`src/rtl/div11_reconstruct.sv`:
```
// Digit-serial reconstruction x = 11*q + r for the divide-by-11 datapath, DIGIT_W quotient bits per cycle.
// Optional self-check against an expected dividend is enabled by defining DIV11_CHECK_EN.
module div11_reconstruct #(
  parameter int unsigned DIGIT_W = 4
) (
  input  logic        clk,
  input  logic        rst,
  input  logic        in_valid,
  output logic        in_ready,
  input  logic [63:0] in_q,
  input  logic [3:0]  in_r,
`ifdef DIV11_CHECK_EN
  input  logic [63:0] in_x_exp,
  output logic        out_mismatch,
`endif
  output logic        out_valid,
  input  logic        out_ready,
  output logic [63:0] out_x,
  output logic        out_ovf,
  output logic        out_rem_err
);

  localparam int unsigned X_W   = 64;
  localparam int unsigned N     = X_W / DIGIT_W;
  localparam int unsigned CNT_W = $clog2(N);
  localparam int unsigned C_W   = 4;
  localparam int unsigned S_W   = DIGIT_W + C_W;

  typedef enum logic [1:0] {IDLE, RUN, DONE} state_t;

  state_t             state;
  logic [X_W-1:0]     q_sr;
  logic [X_W-1:0]     res_sr;
  logic [C_W-1:0]     carry;
  logic [CNT_W-1:0]   cnt;
`ifdef DIV11_CHECK_EN
  logic [X_W-1:0]     x_exp_q;
`endif

  logic [DIGIT_W-1:0] d;
  logic [S_W-1:0]     s;
  logic [C_W-1:0]     s_hi;
  logic [X_W-1:0]     res_next;
  logic               last;

  // One digit step: 11*d + carry never needs more than DIGIT_W+4 bits for carry <= 15.
  always_comb begin
    d        = q_sr[DIGIT_W-1:0];
    s        = S_W'(d) * S_W'(11) + S_W'(carry);
    s_hi     = s[S_W-1:DIGIT_W];
    res_next = {s[DIGIT_W-1:0], res_sr[X_W-1:DIGIT_W]};
    last     = (cnt == CNT_W'(N - 1));
  end

  assign in_ready  = (state == IDLE);
  assign out_valid = (state == DONE);

  always_ff @(posedge clk or posedge rst) begin
    if (rst) begin
      state       <= IDLE;
      q_sr        <= '0;
      res_sr      <= '0;
      carry       <= '0;
      cnt         <= '0;
      out_x       <= '0;
      out_ovf     <= 1'b0;
      out_rem_err <= 1'b0;
`ifdef DIV11_CHECK_EN
      x_exp_q      <= '0;
      out_mismatch <= 1'b0;
`endif
    end else begin
      case (state)
        IDLE: begin
          if (in_valid) begin
            q_sr        <= in_q;
            carry       <= in_r;
            cnt         <= '0;
            out_rem_err <= (in_r > 4'd10);
`ifdef DIV11_CHECK_EN
            x_exp_q     <= in_x_exp;
`endif
            state       <= RUN;
          end
        end
        RUN: begin
          q_sr   <= q_sr >> DIGIT_W;
          res_sr <= res_next;
          carry  <= s_hi;
          cnt    <= cnt + CNT_W'(1);
          // Result is published only once complete so no partial value is ever visible.
          if (last) begin
            out_x   <= res_next;
            out_ovf <= (s_hi != '0);
`ifdef DIV11_CHECK_EN
            out_mismatch <= (res_next != x_exp_q) || (s_hi != '0);
`endif
            state   <= DONE;
          end
        end
        DONE: begin
          if (out_ready) begin
            state <= IDLE;
          end
        end
        default: state <= IDLE;
      endcase
    end
  end

endmodule
```
`config.mk`:
```
export PLATFORM = ihp-sg13g2
export DESIGN_NAME = div11_reconstruct
export DESIGN_NICKNAME = d
export VERILOG_FILES = /design/src/rtl/div11_reconstruct.sv
export SDC_FILE = /design/constraint.sdc
export NUM_CORES = 1
export LEC_CHECK = 0
export ABC_AREA = 1
export BUFFER_PORTS_ARGS = -buffer_cell sg13g2_buf_2
export CAP_MARGIN = 30
export CORE_UTILIZATION = 45
export CTS_BUF_LIST = sg13g2_buf_4
export CTS_CLUSTER_DIAMETER = 40
export CTS_CLUSTER_SIZE = 5
export DETAILED_ROUTE_END_ITERATION = 6
export PLACE_DENSITY = 0.67
export SLEW_MARGIN = 20
export SYNTH_ARGS = -nofsm -noshare
export SYNTH_HDL_FRONTEND = slang
export SYNTH_SLANG_ARGS = --single-unit
```
`constraint.sdc`:
```
create_clock -name clk -period 9.91 [get_ports clk]
set_input_delay 0.4955 -clock clk [delete_from_list [all_inputs] [get_ports clk]]
set_output_delay 0.4955 -clock clk [all_outputs]
set_load 0.01 [all_outputs]
```
`ihp-sg13g2_excerpts/config.mk`:
```
# Excerpt of ihp-sg13g2/config.mk
# A value set with ?= is a default, which the design's own settings replace.
export DONT_USE_CELLS += \
sg13g2_lgcp_1 \
sg13g2_sighold \
sg13g2_slgcp_1 \
sg13g2_dfrbp_2
export MIN_ROUTING_LAYER    ?= Metal2
export MAX_ROUTING_LAYER    ?= Metal5
```
`ihp-sg13g2_excerpts/tech.lef`:
```
# Excerpt of ihp-sg13g2/lef/sg13g2_tech.lef
LAYER Metal2
  TYPE ROUTING ;
  DIRECTION VERTICAL ;
  PITCH 0.48 ;
  WIDTH 0.20 ;
END Metal2
LAYER Metal3
  TYPE ROUTING ;
  DIRECTION HORIZONTAL ;
  PITCH 0.42 ;
  WIDTH 0.20 ;
END Metal3
LAYER Metal4
  TYPE ROUTING ;
  DIRECTION VERTICAL ;
  PITCH 0.48 ;
  WIDTH 0.20 ;
END Metal4
LAYER Metal5
  TYPE ROUTING ;
  DIRECTION HORIZONTAL ;
  PITCH 0.42 ;
  WIDTH 0.20 ;
END Metal5
# Excerpt of ihp-sg13g2/lef/sg13g2_stdcell.lef
SITE CoreSite
  CLASS CORE ;
  SIZE 0.48 BY 3.78 ;
END CoreSite
```
`ihp-sg13g2_excerpts/setRC.tcl`:
```
# Excerpt of ihp-sg13g2/setRC.tcl
# Resistance in kohm and capacitance in pF, per um of wire. Final timing uses extracted values instead.
set_layer_rc -layer Metal2 -resistance 2.53519E-03 -capacitance 1.69121E-04
set_layer_rc -layer Metal3 -resistance 1.54329E-03 -capacitance 1.82832E-04
set_layer_rc -layer Metal4 -resistance 6.31424E-04 -capacitance 1.66454E-04
set_layer_rc -layer Metal5 -resistance 6.84051E-04 -capacitance 8.57431E-05
set_wire_rc -signal -resistance 2.07259E-03 -capacitance 1.73072E-04
set_wire_rc -clock -resistance 2.48603E-03 -capacitance 1.44812E-04
```
`ihp-sg13g2_excerpts/cells.lib`:
```
/* Parts of the Liberty data used for synthesis and timing (excerpt, values as in the source).
   Cells: for some kinds of gate, the type with the most total area after synthesis of run 1. It
   also covers part of the worst setup path after synthesis of run 1. Some of that path's arcs have
   their delay table, in full. The other tables are samples, cut to their first index points. Other
   cells, attributes and tables are omitted. */
/* ihp-sg13g2/lib/sg13g2_stdcell_typ_1p20V_25C.lib */
library (sg13g2_stdcell_typ_1p20V_25C) {
  delay_model : table_lookup;
  capacitive_load_unit (1,pf);
  leakage_power_unit : "1pW";
  time_unit : "1ns";
  voltage_unit : "1V";
  input_threshold_pct_fall : 50;
  input_threshold_pct_rise : 50;
  nom_temperature : 25;
  nom_voltage : 1.2;
  output_threshold_pct_fall : 50;
  output_threshold_pct_rise : 50;
  slew_lower_threshold_pct_fall : 20;
  slew_lower_threshold_pct_rise : 20;
  slew_upper_threshold_pct_fall : 80;
  slew_upper_threshold_pct_rise : 80;
  operating_conditions (sg13g2_stdcell_typ_1p20V_25C) {
    process : 1;
    temperature : 25;
    voltage : 1.2;
  }
  power_lut_template (POWER_7x7ds1) {
    variable_1 : input_transition_time;
    variable_2 : total_output_net_capacitance;
  }
  lu_table_template (TIMING_DELAY_7x7ds1) {
    variable_1 : input_net_transition;
    variable_2 : total_output_net_capacitance;
  }
  power_lut_template (passive_POWER_7x1ds1) {
    variable_1 : input_transition_time;
  }
  cell (sg13g2_dfrbpq_1) {
    area : 48.9888;
    cell_leakage_power : 510.516;
    pin (Q) {
      direction : "output";
      function : "IQ";
      max_capacitance : 0.3;
    }
    pin (CLK) {
      direction : "input";
      capacitance : 0.00276968;
      internal_power () {
        rise_power (passive_POWER_7x1ds1) {
          index_1 ("0.0186, 0.0966, 0.174");
          values ( \
            "0.0110468, 0.0106605, 0.0106869" \
          );
        }
      }
    }
    pin (D) {
      direction : "input";
      capacitance : 0.00141962;
    }
    pin (RESET_B) {
      direction : "input";
      capacitance : 0.00508666;
    }
    ff (IQ,IQN) {
      clear : "RESET_B'";
      clocked_on : "CLK";
      next_state : "D";
    }
  }
  cell (sg13g2_inv_1) {
    area : 5.4432;
    pin (Y) {
      direction : "output";
      function : "!(A)";
      max_capacitance : 0.3;
      timing () {
        related_pin : "A";
        timing_sense : negative_unate;
        timing_type : combinational;
        cell_rise (TIMING_DELAY_7x7ds1) {
          index_1 ("0.0186, 0.0966, 0.174, 0.3294, 0.6408, 1.263, 2.5074");
          index_2 ("0.001, 0.0234, 0.039, 0.0648, 0.108, 0.18, 0.3");
          values ( \
            "0.0205647, 0.0848969, 0.128137, 0.199515, 0.318905, 0.518173, 0.849492", \
            "0.0398334, 0.127379, 0.172342, 0.243951, 0.363448, 0.563548, 0.894211", \
            "0.0494593, 0.16103, 0.211237, 0.285953, 0.405855, 0.604919, 0.93662", \
            "0.06145, 0.213087, 0.276414, 0.363301, 0.491278, 0.693125, 1.02497", \
            "0.0755205, 0.288689, 0.374069, 0.487653, 0.64212, 0.86334, 1.20383", \
            "0.0904964, 0.386189, 0.508826, 0.663145, 0.869187, 1.1435, 1.52963", \
            "0.103076, 0.507299, 0.680755, 0.904929, 1.19043, 1.56201, 2.05537" \
          );
        }
      }
    }
    pin (A) {
      direction : "input";
      capacitance : 0.00286745;
    }
  }
  cell (sg13g2_nand2_1) {
    area : 7.2576;
    cell_leakage_power : 81.2456;
    pin (Y) {
      direction : "output";
      function : "!(A*B)";
      max_capacitance : 0.3;
      timing () {
        related_pin : "B";
        timing_sense : negative_unate;
        timing_type : combinational;
        cell_rise (TIMING_DELAY_7x7ds1) {
          index_1 ("0.0186, 0.0966, 0.174, 0.3294, 0.6408, 1.263, 2.5074");
          index_2 ("0.001, 0.0234, 0.039, 0.0648, 0.108, 0.18, 0.3");
          values ( \
            "0.0264791, 0.090237, 0.133536, 0.204924, 0.324401, 0.523744, 0.855106", \
            "0.0522366, 0.133473, 0.178013, 0.249646, 0.36911, 0.568743, 0.899858", \
            "0.0659379, 0.1681, 0.217453, 0.29175, 0.411651, 0.610547, 0.942475", \
            "0.0840519, 0.222351, 0.284003, 0.369849, 0.497313, 0.699015, 1.03054", \
            "0.106256, 0.301444, 0.384298, 0.495999, 0.649235, 0.869541, 1.20945", \
            "0.131124, 0.403961, 0.522651, 0.673976, 0.877915, 1.15026, 1.53505", \
            "0.154918, 0.530652, 0.699457, 0.919187, 1.20134, 1.57142, 2.06205" \
          );
        }
      }
    }
    pin (A) {
      direction : "input";
      capacitance : 0.00288593;
    }
    pin (B) {
      direction : "input";
      capacitance : 0.00297812;
    }
  }
  cell (sg13g2_o21ai_1) {
    area : 9.072;
    cell_leakage_power : 126.64;
    pin (Y) {
      direction : "output";
      function : "!((A1+A2)*B1)";
      max_capacitance : 0.3;
      internal_power () {
        related_pin : "B1";
        rise_power (POWER_7x7ds1) {
          index_1 ("0.0186, 0.0966");
          index_2 ("0.001, 0.0234");
          values ( \
            "0.00172614, 0.00224959", \
            "0.00156982, 0.00200902" \
          );
        }
      }
    }
    pin (A1) {
      direction : "input";
      capacitance : 0.00337155;
    }
    pin (A2) {
      direction : "input";
      capacitance : 0.0033406;
    }
    pin (B1) {
      direction : "input";
      capacitance : 0.00320963;
    }
  }
}
```
* After elaboration in Yosys (flattened, before gate mapping)
Cells that the tools add are included.
** Storage, ports and cells
- Logic and storage cells :: 35
- Output and inout port bits :: 68
- Input port bits :: 72
- Register bits after elaboration :: 204
** Cells by class
- Muxes and demuxes :: 10
- Reductions and logical operators :: 7
- Equal/unequal tests :: 6
- $add $sub $neg :: 2
- $mul :: 1
- Magnitude comparators :: 1
** Operator list (count)
- case mux 64 bit (2 select lines) :: 1
- two-way mux 64 bit :: 1
- case mux 4 bit (2 select lines) :: 2
- adder 8 x 4 -> 8 bit :: 1
- multiplier 4 x 4 -> 8 bit (second input constant) :: 1
- two-way mux 4 bit :: 2
- two-way mux 2 bit :: 3
- case mux 2 bit (3 select lines) :: 1
- AND reduction 2 bit :: 3
- adder 4 x 1 -> 4 bit (second input constant) :: 1
- == test 4 bit (second input constant) :: 1
- > comparator 4 bit (second input constant) :: 1
- inequality test 2 bit (second input constant) :: 2
- nonzero test 4 bit :: 1
- AND reduction 3 bit :: 1
- == test 2 x 1 -> 1 bit (second input constant) :: 1
- == test 2 bit (second input constant) :: 1
- zero test 2 bit :: 1
- inequality test 2 x 1 -> 1 bit (second input constant) :: 1
- nonzero test 2 bit :: 1

* Longest topological paths before layout
Gate-level depths: netlist of run 1.
- Depth in word-level cells :: 3
- Gate-level depth with buffers :: 18
- Depth with buffers taken out :: 17

* Least setup slack after synthesis of run 1
OpenSTA, ideal clock, no wires.
- Path kind :: input -> register
- Start :: in in_valid
- End :: reg q_sr[10]
- Setup time :: 0.128 ns
- Buffers on the path :: 4
- Data required time :: 9.782 ns
- Arrival :: 1.241 ns
- Cell stages on the path :: 8
- Slack :: 8.540 ns
- Path through :: nand2_1 -> buf_1 -> nand2_1 -> buf_2 -> inv_1 -> buf_2 -> buf_1 -> a22oi_1
** Between the ends
- Longest elaborated chain between the ends :: 2
** Ends and longest elaborated chain
- start, declared :: line 8 : input logic in_valid,
- inequality test 2 bit (no line)
- AND reduction 2 bit (no line)
- end signal, assigned :: line 76 : q_sr <= in_q;
- end signal, assigned :: line 87 : q_sr <= q_sr >> DIGIT_W;
- end, declared :: line 32 : logic [X_W-1:0] q_sr;
No other way between the ends.
A chain may end at the register's enable or synchronous reset.

* Worst setup path after layout of run 1
- Start :: reg state[0]
- End :: reg q_sr[19]
** Between the ends
- Longest elaborated chain between the ends :: 3
- Elaborated cells between the ends (all ways) :: 6
- Those cells by class :: 2 x eq/ne; 1 x mux; 3 x reduce/logical
** Ends and longest elaborated chain
- start, declared :: line 31 : state_t state;
- start signal, assigned :: line 60 : state <= IDLE;
- start signal, assigned :: line 83 : state <= RUN;
- start signal, assigned :: line 98 : state <= DONE;
- == test 2 x 1 -> 1 bit / zero test 2 bit (equally long branches) :: line 73 : case (state)
- nonzero test 2 bit (no line) / inequality test 2 bit (equally long branches)
- AND reduction 2 bit (no line)
Parallel ways exist; a longest one is shown, timed or not.

* Use of the excerpt's cells after synthesis of run 1
** Instances and area
- dfrbpq_1 :: count 200, area 9797.8 um^2
- o21ai_1 :: count 181, area 1642.0 um^2
- nand2_1 :: count 199, area 1444.3 um^2
- inv_1 :: count 129, area 702.2 um^2
- other types (24) :: count 220, area 2243.9 um^2
- all cells :: count 929, area 15830.1 um^2

* Cell delays on the worst setup path before layout of run 1
OpenSTA, ideal clock, no wires.
** Start of the path
- Path kind :: input -> register
- Arrival at the input port :: 0.4955 ns
** Arc by arc
- nand2_1 :: timing arc B->Y, transitions fall->rise, input transition 0.0000 ns, fanout 1, load capacitance 0.0023 pF, cell delay 0.0238 ns
- buf_1 :: timing arc A->X, transitions rise->rise, input transition 0.0218 ns, fanout 10, load capacitance 0.0269 pF, cell delay 0.1265 ns
- nand2_1 :: timing arc B->Y, transitions rise->fall, input transition 0.1178 ns, fanout 1, load capacitance 0.0026 pF, cell delay 0.0713 ns
- buf_2 :: timing arc A->X, transitions fall->fall, input transition 0.0409 ns, fanout 10, load capacitance 0.0308 pF, cell delay 0.1117 ns
- inv_1 :: timing arc A->Y, transitions fall->rise, input transition 0.0592 ns, fanout 3, load capacitance 0.0080 pF, cell delay 0.0543 ns
- buf_2 :: timing arc A->X, transitions rise->rise, input transition 0.0475 ns, fanout 10, load capacitance 0.0264 pF, cell delay 0.1091 ns
- buf_1 :: timing arc A->X, transitions rise->rise, input transition 0.0651 ns, fanout 10, load capacitance 0.0315 pF, cell delay 0.1581 ns
- a22oi_1 :: timing arc A2->Y, transitions rise->fall, input transition 0.1364 ns, fanout 1, load capacitance 0.0014 pF, cell delay 0.0912 ns
** At the end point
- Arrival :: 1.2414 ns
- Data required time :: 9.7818 ns
- Slack :: 8.5404 ns

==> reports/metrics.cfg, run 1 <==
[synthesis]
synth.avg_cell_area_um2 = 17.0
synth_comb_area_leader = compound AO/OA/AOI/OAI gates
muxShareOfSynthArea = 0.00917
synth_xor_area_frac = 0.00917
ys_types = 28
ys_warn_count = 1
syn_nets = 1001
synth_area_um2 = 15800
ys_ff_latch = 200
postSynthCellCount = 929
yosysSeqAreaShare = 0.619
synth_compound_area_frac = 0.162
synthSimpleGateAreaFrac = 0.121

[setup_path]
r2r_end = q_sr[19]
worstPathRequired_ns = 10.18
path_max_fanout = 8
cp-start-kind = flip-flop
worstPathArrival_ns = 2.11
reg2reg_depth = 11
path_class = reg2reg
end_kind = flip-flop
rrSetupSlack_ns = 8.06
r2r-start = state[0]

[clock_network]
clk_latency_ns = 0.40
cts-resized-gates = 0
cts_buffers = 49
clock-sinks = 200
post-cts-setup-buffers = 0
htree_levels = 5
path_clk_slew_ns = 0.05
cts-root-buf = buf_4
cts_buffer_depth = 3
cts_tree = done
ctsHoldBuffers = 0

[final_layout]
fin_nets = 1241
syn_to_final_growth_pct = 14.5
fillCellCount = 1992
diodes = 0
fin_area_um2 = 18100
drive_above_1_share = 0.176

[route]
post_drt_wl_per_cell_um = 23.6
ant_nets = 0
drt-initial-drc-count = 207
vias = 6626
vias_per_cell = 5.64
first_pass_iters = 4
drt_wl_total_um = 27800
drcViolationCount = 0

[sta]
clock_skew_ns = 0.0145
fin_crit_ns = 1.85
fmax_mhz = 542
final-setup-viol-count = 0
drv_fanout = 1
rsz0062_at_grt = no
finalCritPeriodShare = 0.186
final.setup.tns_ns = 0
final-max-slew-violation-count = 0
relSlewSlack = 0.892
worst_slack_ns = 8.06
worstMarginPinSlew_ns = 0.271
hold_viol = 0

[die]
rows = 49
start_util = 0.457
dieArea_um2 = 49500
io_pins = 140
die_w_um = 223
core_um2 = 34700
die_y_um = 223
tap_cells = 0

[placed_design]
pre_cts_ws_ns = 7.90
gp_congestion = 0.537
dpl-instance-area_um2 = 17400
io_buffers = 139
dpl.hpwl_um = 21600

[global_route]
overflow = 0
grt_pass1_vias = 7197
grt_antenna_before_repair = 0
track_usage = 0.0756
grt_max_degree = 17
grt_pass1_wl_um = 44400

[pwr]
power_density_nw_per_um2 = 161
ir_worst_vdd_mv = 2.69
p_leak_nw = 1120

[worst_hold_path]
worstHoldPathCells = 3
whs_endpoint = q_sr[61]
hold_path.class = in2reg
hp-start = in_q[61]

[job]
cap_violations = 0

[run_status]
status = complete, but fails checks
violations = max-fanout violations

[critical path: stages, from the launching register on]
cell      delay, ns
dfrbpq_1       0.22
inv_1          0.04
nor2_1         0.05
buf_1          0.14
inv_1          0.06
nand2_1        0.16
inv_1          0.16
buf_1          0.19
buf_1          0.20
buf_1          0.19
buf_1          0.20
a22oi_1        0.11
[stage by stage]
stage,power (W),utilization,instances,hold slack [ns]
after floorplan,0.00231,-,929,0.264
after global placement,0.00255,0.501,1118,0.271
after detailed placement,0.00257,0.501,1118,0.276
after CTS,0.00294,0.523,1175,0.249
after global routing,0.00311,0.523,1175,0.222
final,0.00292,0.523,1175,0.277
[metal layers]
metal,part of all wire,routed length [µm],GRT usage,up-vias
Metal5,0,0,0,-
Metal1,-,-,-,3665
Metal4,0.0037,102,0,0
Metal2,0.53,14700,0.179,2931
Metal3,0.47,12900,0.128,30
[cell usage in the layout (no fill, tap or decap), drive strengths merged]
| cell | n |
|---|---|
| a22oi | 62 |
| dfrbpq | 200 |
| mux2 | 8 |
| inv | 141 |
| a21oi | 23 |
| nand3 | 11 |
| o21ai | 181 |
| xnor2 | 8 |
| nand2 | 209 |
| nor3 | 2 |
| a221oi | 1 |
| and2 | 1 |
| a21o | 1 |
| nor2b | 3 |
| buf | 297 |
| nand2b | 4 |
| xor2 | 2 |
| or2 | 1 |
| nor2 | 20 |
[power by group]
group / internal [W] / switching (W)
Combinational: 0.000325 / 0.000500
Sequential: 0.00160 / 0.000126
Clock: 0.000184 / 0.000185
Total: 0.00211 / 0.000811
[area by class of cell]
type	instances	area, µm²	area share
sequential	200	9800	0.541
multi-input combinational	537	4760	0.263
timing repair buffer	248	2050	0.113
inverter	133	753	0.0416
clock buffer	49	711	0.0393
clock inverter	8	43.5	0.00240
[worst max path at each step]
stage	startpoint	to	slack [ns]	depth (start not counted)
finish	state[0]	q_sr[19]	8.06	11
global route	state[0]	q_sr[19]	7.86	11
CTS	state[0]	q_sr[19]	8.08	11
detailed placement	rst	res_sr[24]	7.90	7
global placement	rst	res_sr[21]	7.95	7
floorplan	rst	carry[0]	5.82	1
[cells in the mapped netlist (all sizes together)]
master | instances | area share
nand2b | 4 | 0.0023
xnor2 | 8 | 0.0073
o21ai | 181 | 0.10
or2 | 1 | 0.00057
a21oi | 23 | 0.014
nor3 | 2 | 0.0011
and2 | 1 | 0.00057
nor2b | 3 | 0.0019
inv | 133 | 0.048
a21o | 1 | 0.00080
mux2 | 8 | 0.0092
a22oi | 62 | 0.042
nand2 | 209 | 0.098
nand3 | 11 | 0.0063
buf | 59 | 0.033
dfrbpq | 200 | 0.62
xor2 | 2 | 0.0018
nor2 | 20 | 0.0096
a221oi | 1 | 0.00092
[flip-flops by register name, indices dropped and copies added (netlist names)]
register,flops
out_rem_err,1
out_ovf,1
state,2
out_x,64
res_sr,60
carry,4
q_sr,64
cnt,4
[logic make-up after synthesis]
family	Yosys count
AOI/OAI and AO/OA	268
and+or+nand+nor	251
DFF	200
buffers and inverters	192
xor gates and xnor gates	10
muxes	8
Note: power is estimated with default switching activity, not from simulation.
==> run 2: changes to the inputs <==
ABC_AREA = 0   (was 1)
PLACE_DENSITY = 0.7   (was 0.67)
clock period = 1.6 ns   (was 9.91 ns; I/O delays follow)
==> reports/metrics.cfg, run 2 <==
[clock_network]
cts-root-buf = buf_4
cts_buffers = 49
path_clk_slew_ns = 0.05
htree_levels = 5
clock-sinks = 200
cts_buffer_depth = 3
cts-resized-gates = 0
cts_tree = done
clk_latency_ns = 0.40

[placed_design]
io_buffers = 139
dpl.hpwl_um = 22000
dpl-instance-area_um2 = 17800
dpl.cell_count = 975
gp_congestion = 0.560

[global_route]
grt_pass1_vias = 7112
grt_max_degree = 17
grt_pass1_wl_um = 47800
grt_antenna_before_repair = 0
overflow = 0
track_usage = 0.0796

[final_layout]
stdcell_count = 1104
final_cell_mix = dfrbpq_1 (200), buf_2 (146), mux2_1 (124), buf_1 (101), o21ai_1 (82)
top_regs = out_x x64, q_sr x64, res_sr x60
fin_area_um2 = 19700
drive_above_1_share = 0.188
final_common_cell = dfrbpq_1
syn_to_final_growth_pct = 22.3
finish.utilization = 0.565
fin_nets = 1170
diodes = 0

[setup_path]
worstPathRequired_ns = 1.87
cp_top_family = XOR/XNOR gates
worstPathArrival_ns = 1.81
reg2reg_depth = 7
end_kind = flip-flop
path_class = reg2reg
r2r-start = q_sr[2]
path_max_fanout = 8
cpPeakStageDelay_ns = 0.28
cp.buffers_inverters = 0
rrSetupSlack_ns = 0.06
r2r_end = out_ovf
cp-start-kind = flip-flop
path_cells = nor2b_1 > xnor2_1 > xor2_1 > nor3_2 > nor2_2 > a221oi_1 > a22oi_1
slowest_stage = dfrbpq_1

[synthesis]
postSynthCellCount = 778
ys_top_cells_by_area = dfrbpq_1 (61%), mux2_1 (14%), o21ai_1 (4.6%)
synthTopCellsByCount = dfrbpq_1 (200), mux2_1 (124), o21ai_1 (82), nand2_1 (80), a21oi_1 (74)
yosysSeqAreaShare = 0.608
yosysMostFrequentCell = dfrbpq_1
ys_warn_count = 1
synth.avg_cell_area_um2 = 20.7
ys.flop_type = dfrbpq_1
ys_types = 29
syn_nets = 850
synth_area_um2 = 16100
ys_ff_latch = 200
synth_top_area_share = 0.608
synth_top_area_cell = dfrbpq_1

[route]
drt_wl_total_um = 30000
first_pass_iters = 4
vias = 6591
vias_per_cell = 5.97
post_drt_wl_per_cell_um = 27.2
drcViolationCount = 0
drt-initial-drc-count = 345
ant_nets = 0

[sta]
rsz0062_at_grt = no
fmax_mhz = 651
final.setup.tns_ns = 0
final-setup-viol-count = 0
final-max-slew-violation-count = 0
worstMarginPinSlew_ns = 0.398
relSlewSlack = 0.841
fin_crit_ns = 1.54
drv_fanout = 1
hold_viol = 0
clock_skew_ns = 0.0151
finalCritPeriodShare = 0.960

[run_status]
status = complete, but fails checks
violations = max-fanout violations

[die]
dieArea_um2 = 50300
start_util = 0.462
core_um2 = 34900
die_y_um = 224
die_w_um = 224
io_pins = 140
tap_cells = 0
rows = 49

[worst_hold_path]
hp-start = in_q[61]
whs_endpoint = q_sr[61]
hold_path.class = in2reg
worstHoldPathCells = 4

[pwr]
ir_worst_vdd_mv = 9.11
power_density_nw_per_um2 = 957
p_leak_nw = 1100

[job]
cap_violations = 0

[run 2: changes by cell type after synthesis, sizes merged, moves of 4 or more]
cell	before	now
o21ai	181	82
nand3	11	3
and3	0	5
nand3b	0	4
nand2	209	80
inv	133	15
a21oi	23	74
nor2b	3	9
and2	1	64
a22oi	62	11
nor2	20	16
a21o	1	7
mux2	8	124
[run 2: final cells by class]
| class | instances | area, µm² |
|---|---|---|
| clock buffers | 49 | 711 |
| clock inverters | 8 | 43.5 |
| repair buffers | 325 | 3360 |
| fillers | 1779 | 15200 |
| inverters | 15 | 90.7 |
| multi-input cells | 507 | 5730 |
| flip-flops and latches | 200 | 9800 |
[run 2: worst max-delay path by stage]
stage,start,to,slack (ns),cells past startpoint
6_report,q_sr[2],out_ovf,0.06,7
2_1_floorplan,carry[3],out_ovf,0.36,7
3_3_place_gp,q_sr[2],out_ovf,0.19,7
4_1_cts,q_sr[2],out_ovf,0.09,7
3_5_place_dp,q_sr[2],out_ovf,0.13,7
5_1_grt,q_sr[2],out_ovf,0.005,7
[run 2: cell families after synthesis]
logic type | synth area share
DFF | 0.608
and+or+nand+nor | 0.103
AOI/OAI and AO/OA | 0.102
muxes | 0.140
buffers and inverters | 0.0371
xor gates and xnor gates | 0.0108
[run 2: worst min-delay path, delay by kind of cell]
kind / cells / cell delay (ns)
AOI/OAI and AO/OA: 1 / 0.05
buffers and inverters: 3 / 0.46
[run 2: stage by stage]
step	hold WS (ns)	setup WS [ns]	total power, W
CTS	0.221	0.0894	0.0190
global route	0.203	0.00471	0.0200
finish	0.245	0.0643	0.0189
detailed placement	0.273	0.135	0.0166
global placement	0.257	0.190	0.0165
floorplan	0.191	0.362	0.0148
[run 2: timing repair]
action | in CTS | in global routing
hold endpoints to repair | 71 | 0
hold buffers | 72 | 0
setup buffers | 0 | 0
[run 2: power by group]
part           total (W)  switching (W)  internal [W]
clock            0.00228        0.00114       0.00114
combinational    0.00563        0.00265       0.00298
sequential        0.0110       0.000961        0.0100
[run 2: layer usage]
| layer | vias up | global-route usage | wire (µm) |
|---|---|---|---|
| Metal3 | 103 | 0.131 | 14000 |
| Metal1 | 3484 | - | - |
| Metal5 | - | 0 | 0 |
| Metal2 | 3004 | 0.192 | 15400 |
| Metal4 | 0 | 0.000952 | 542 |
==> run 3: changes to the inputs <==
ABC_AREA = unset   (was 0)
CTS_BUF_LIST = sg13g2_buf_8   (was sg13g2_buf_4)
==> reports/metrics.cfg, run 3 (synthesized netlist as in run 2, its figures left out) <==
[pwr]
fin_total_pwr_w = 0.0202
ir_worst_vdd_mv = 10.3
p_leak_nw = 1090
power_density_nw_per_um2 = 1010

[die]
io_pins = 140
die_y_um = 224
start_util = 0.462
core_um2 = 34900
dieArea_um2 = 50300
rows = 49
die_w_um = 224
tap_cells = 0

[sta]
fin_crit_ns = 1.53
hold_viol = 0
clock_skew_ns = 0.00742
drv_fanout = 1
worstMarginPinSlew_ns = 0.397
finalCritPeriodShare = 0.958
holdWs_ns = 0.0113
relSlewSlack = 0.842
fmax_mhz = 653
final-max-slew-violation-count = 0
rsz0062_at_grt = no
final.setup.tns_ns = 0
final-setup-viol-count = 0

[global_route]
grt_pass1_vias = 7052
grt_antenna_before_repair = 0
track_usage = 0.0789
grt_max_degree = 17
grt_pass1_wl_um = 47300
overflow = 0

[final_layout]
final_cell_mix = dfrbpq_1 (200), buf_2 (146), mux2_1 (124), buf_1 (101), o21ai_1 (82)
fin_nets = 1158
finish.utilization = 0.572
diodes = 0
multi_input_area_um2 = 5730
syn_to_final_growth_pct = 23.9
drive_above_1_share = 0.190
seqCellArea_um2 = 9800
top_regs = out_x x64, q_sr x64, res_sr x60
final_common_cell = dfrbpq_1
fillCellCount = 1760

[clock_network]
clk_latency_ns = 0.31
cts-root-buf = buf_8
post-cts-setup-buffers = 0
htree_levels = 5
cts_buffer_depth = 3
clock-sinks = 200
cts-resized-gates = 0
ctsHoldBuffers = 60
cts_tree = done
path_clk_slew_ns = 0.03
cts_buffers = 49

[setup_path]
reg2reg_depth = 7
r2r_end = out_ovf
cp-start-kind = flip-flop
end_kind = flip-flop
rrSetupSlack_ns = 0.07
worstPathRequired_ns = 1.78
cp-startpoint = q_sr[2]
worstPathArrival_ns = 1.71
path_max_fanout = 8
cp-endpoint = out_ovf
path_class = reg2reg
r2r-start = q_sr[2]

[route]
ant_nets = 0
post_drt_wl_per_cell_um = 27.2
wl_metal4_um = 649
wl_metal3_um = 13900
metal2_length_um = 15200
drcViolationCount = 0
first_pass_iters = 4
drt_wl_total_um = 29700
vias = 6533
drt-initial-drc-count = 351
vias_per_cell = 5.98
top_layer = Metal4

[run_status]
status = complete, but fails checks
violations = max-fanout violations

[placed_design]
dpl.hpwl_um = 22000
gp_congestion = 0.560
io_buffers = 139

[job]
cap_violations = 0

[worst_hold_path]
hold_path.class = in2reg

run 3: stage by stage:
stage | instances | setup WS (ns) | area [µm²]
after floorplan | 778 | 0.362 | 16100
after global placement | 975 | 0.190 | 17800
after detailed placement | 975 | 0.135 | 17800
after CTS | 1092 | 0.0955 | 20000
after global routing | 1092 | 0.0110 | 20000
final | 1092 | 0.0678 | 20000
run 3: cell type report:
type,count,area share
inverter,15,0.00454
multi-input combinational,507,0.287
clock inverter,8,0.00218
clock buffer,49,0.0578
timing repair buffer,313,0.158
sequential,200,0.490
run 3: critical path, stage by stage (launching register included):
cell and delay (ns):
dfrbpq_1 0.27, nor2b_1 0.17, xnor2_1 0.20, xor2_1 0.24, nor3_2 0.17, nor2_2 0.07
a221oi_1 0.19, a22oi_1 0.09
run 3: how the worst min path moves through the flow:
stage	to	slack [ns]	from	cells after the start
final	q_sr[14]	0.01	in_q[14]	3
after global placement	q_sr[62]	0.26	in_q[62]	3
after global routing	res_sr[35]	0.003	rst	2
after CTS	q_sr[14]	0.0006	in_q[14]	3
after floorplan	q_sr[60]	0.19	in_q[60]	2
after detailed placement	q_sr[63]	0.27	in_q[63]	3
run 3: routing by layer:
layer,track usage,vias up
Metal1,-,3461
Metal5,0,-
Metal4,0.000952,0
Metal3,0.129,98
Metal2,0.192,2974
run 3: power breakdown:
part / total [W] / switching [W] / internal, W
clock network: 0.00362 / 0.00136 / 0.00226
registers: 0.0110 / 0.000960 / 0.0100
logic: 0.00561 / 0.00265 / 0.00297
total: 0.0202 / 0.00496 / 0.0153
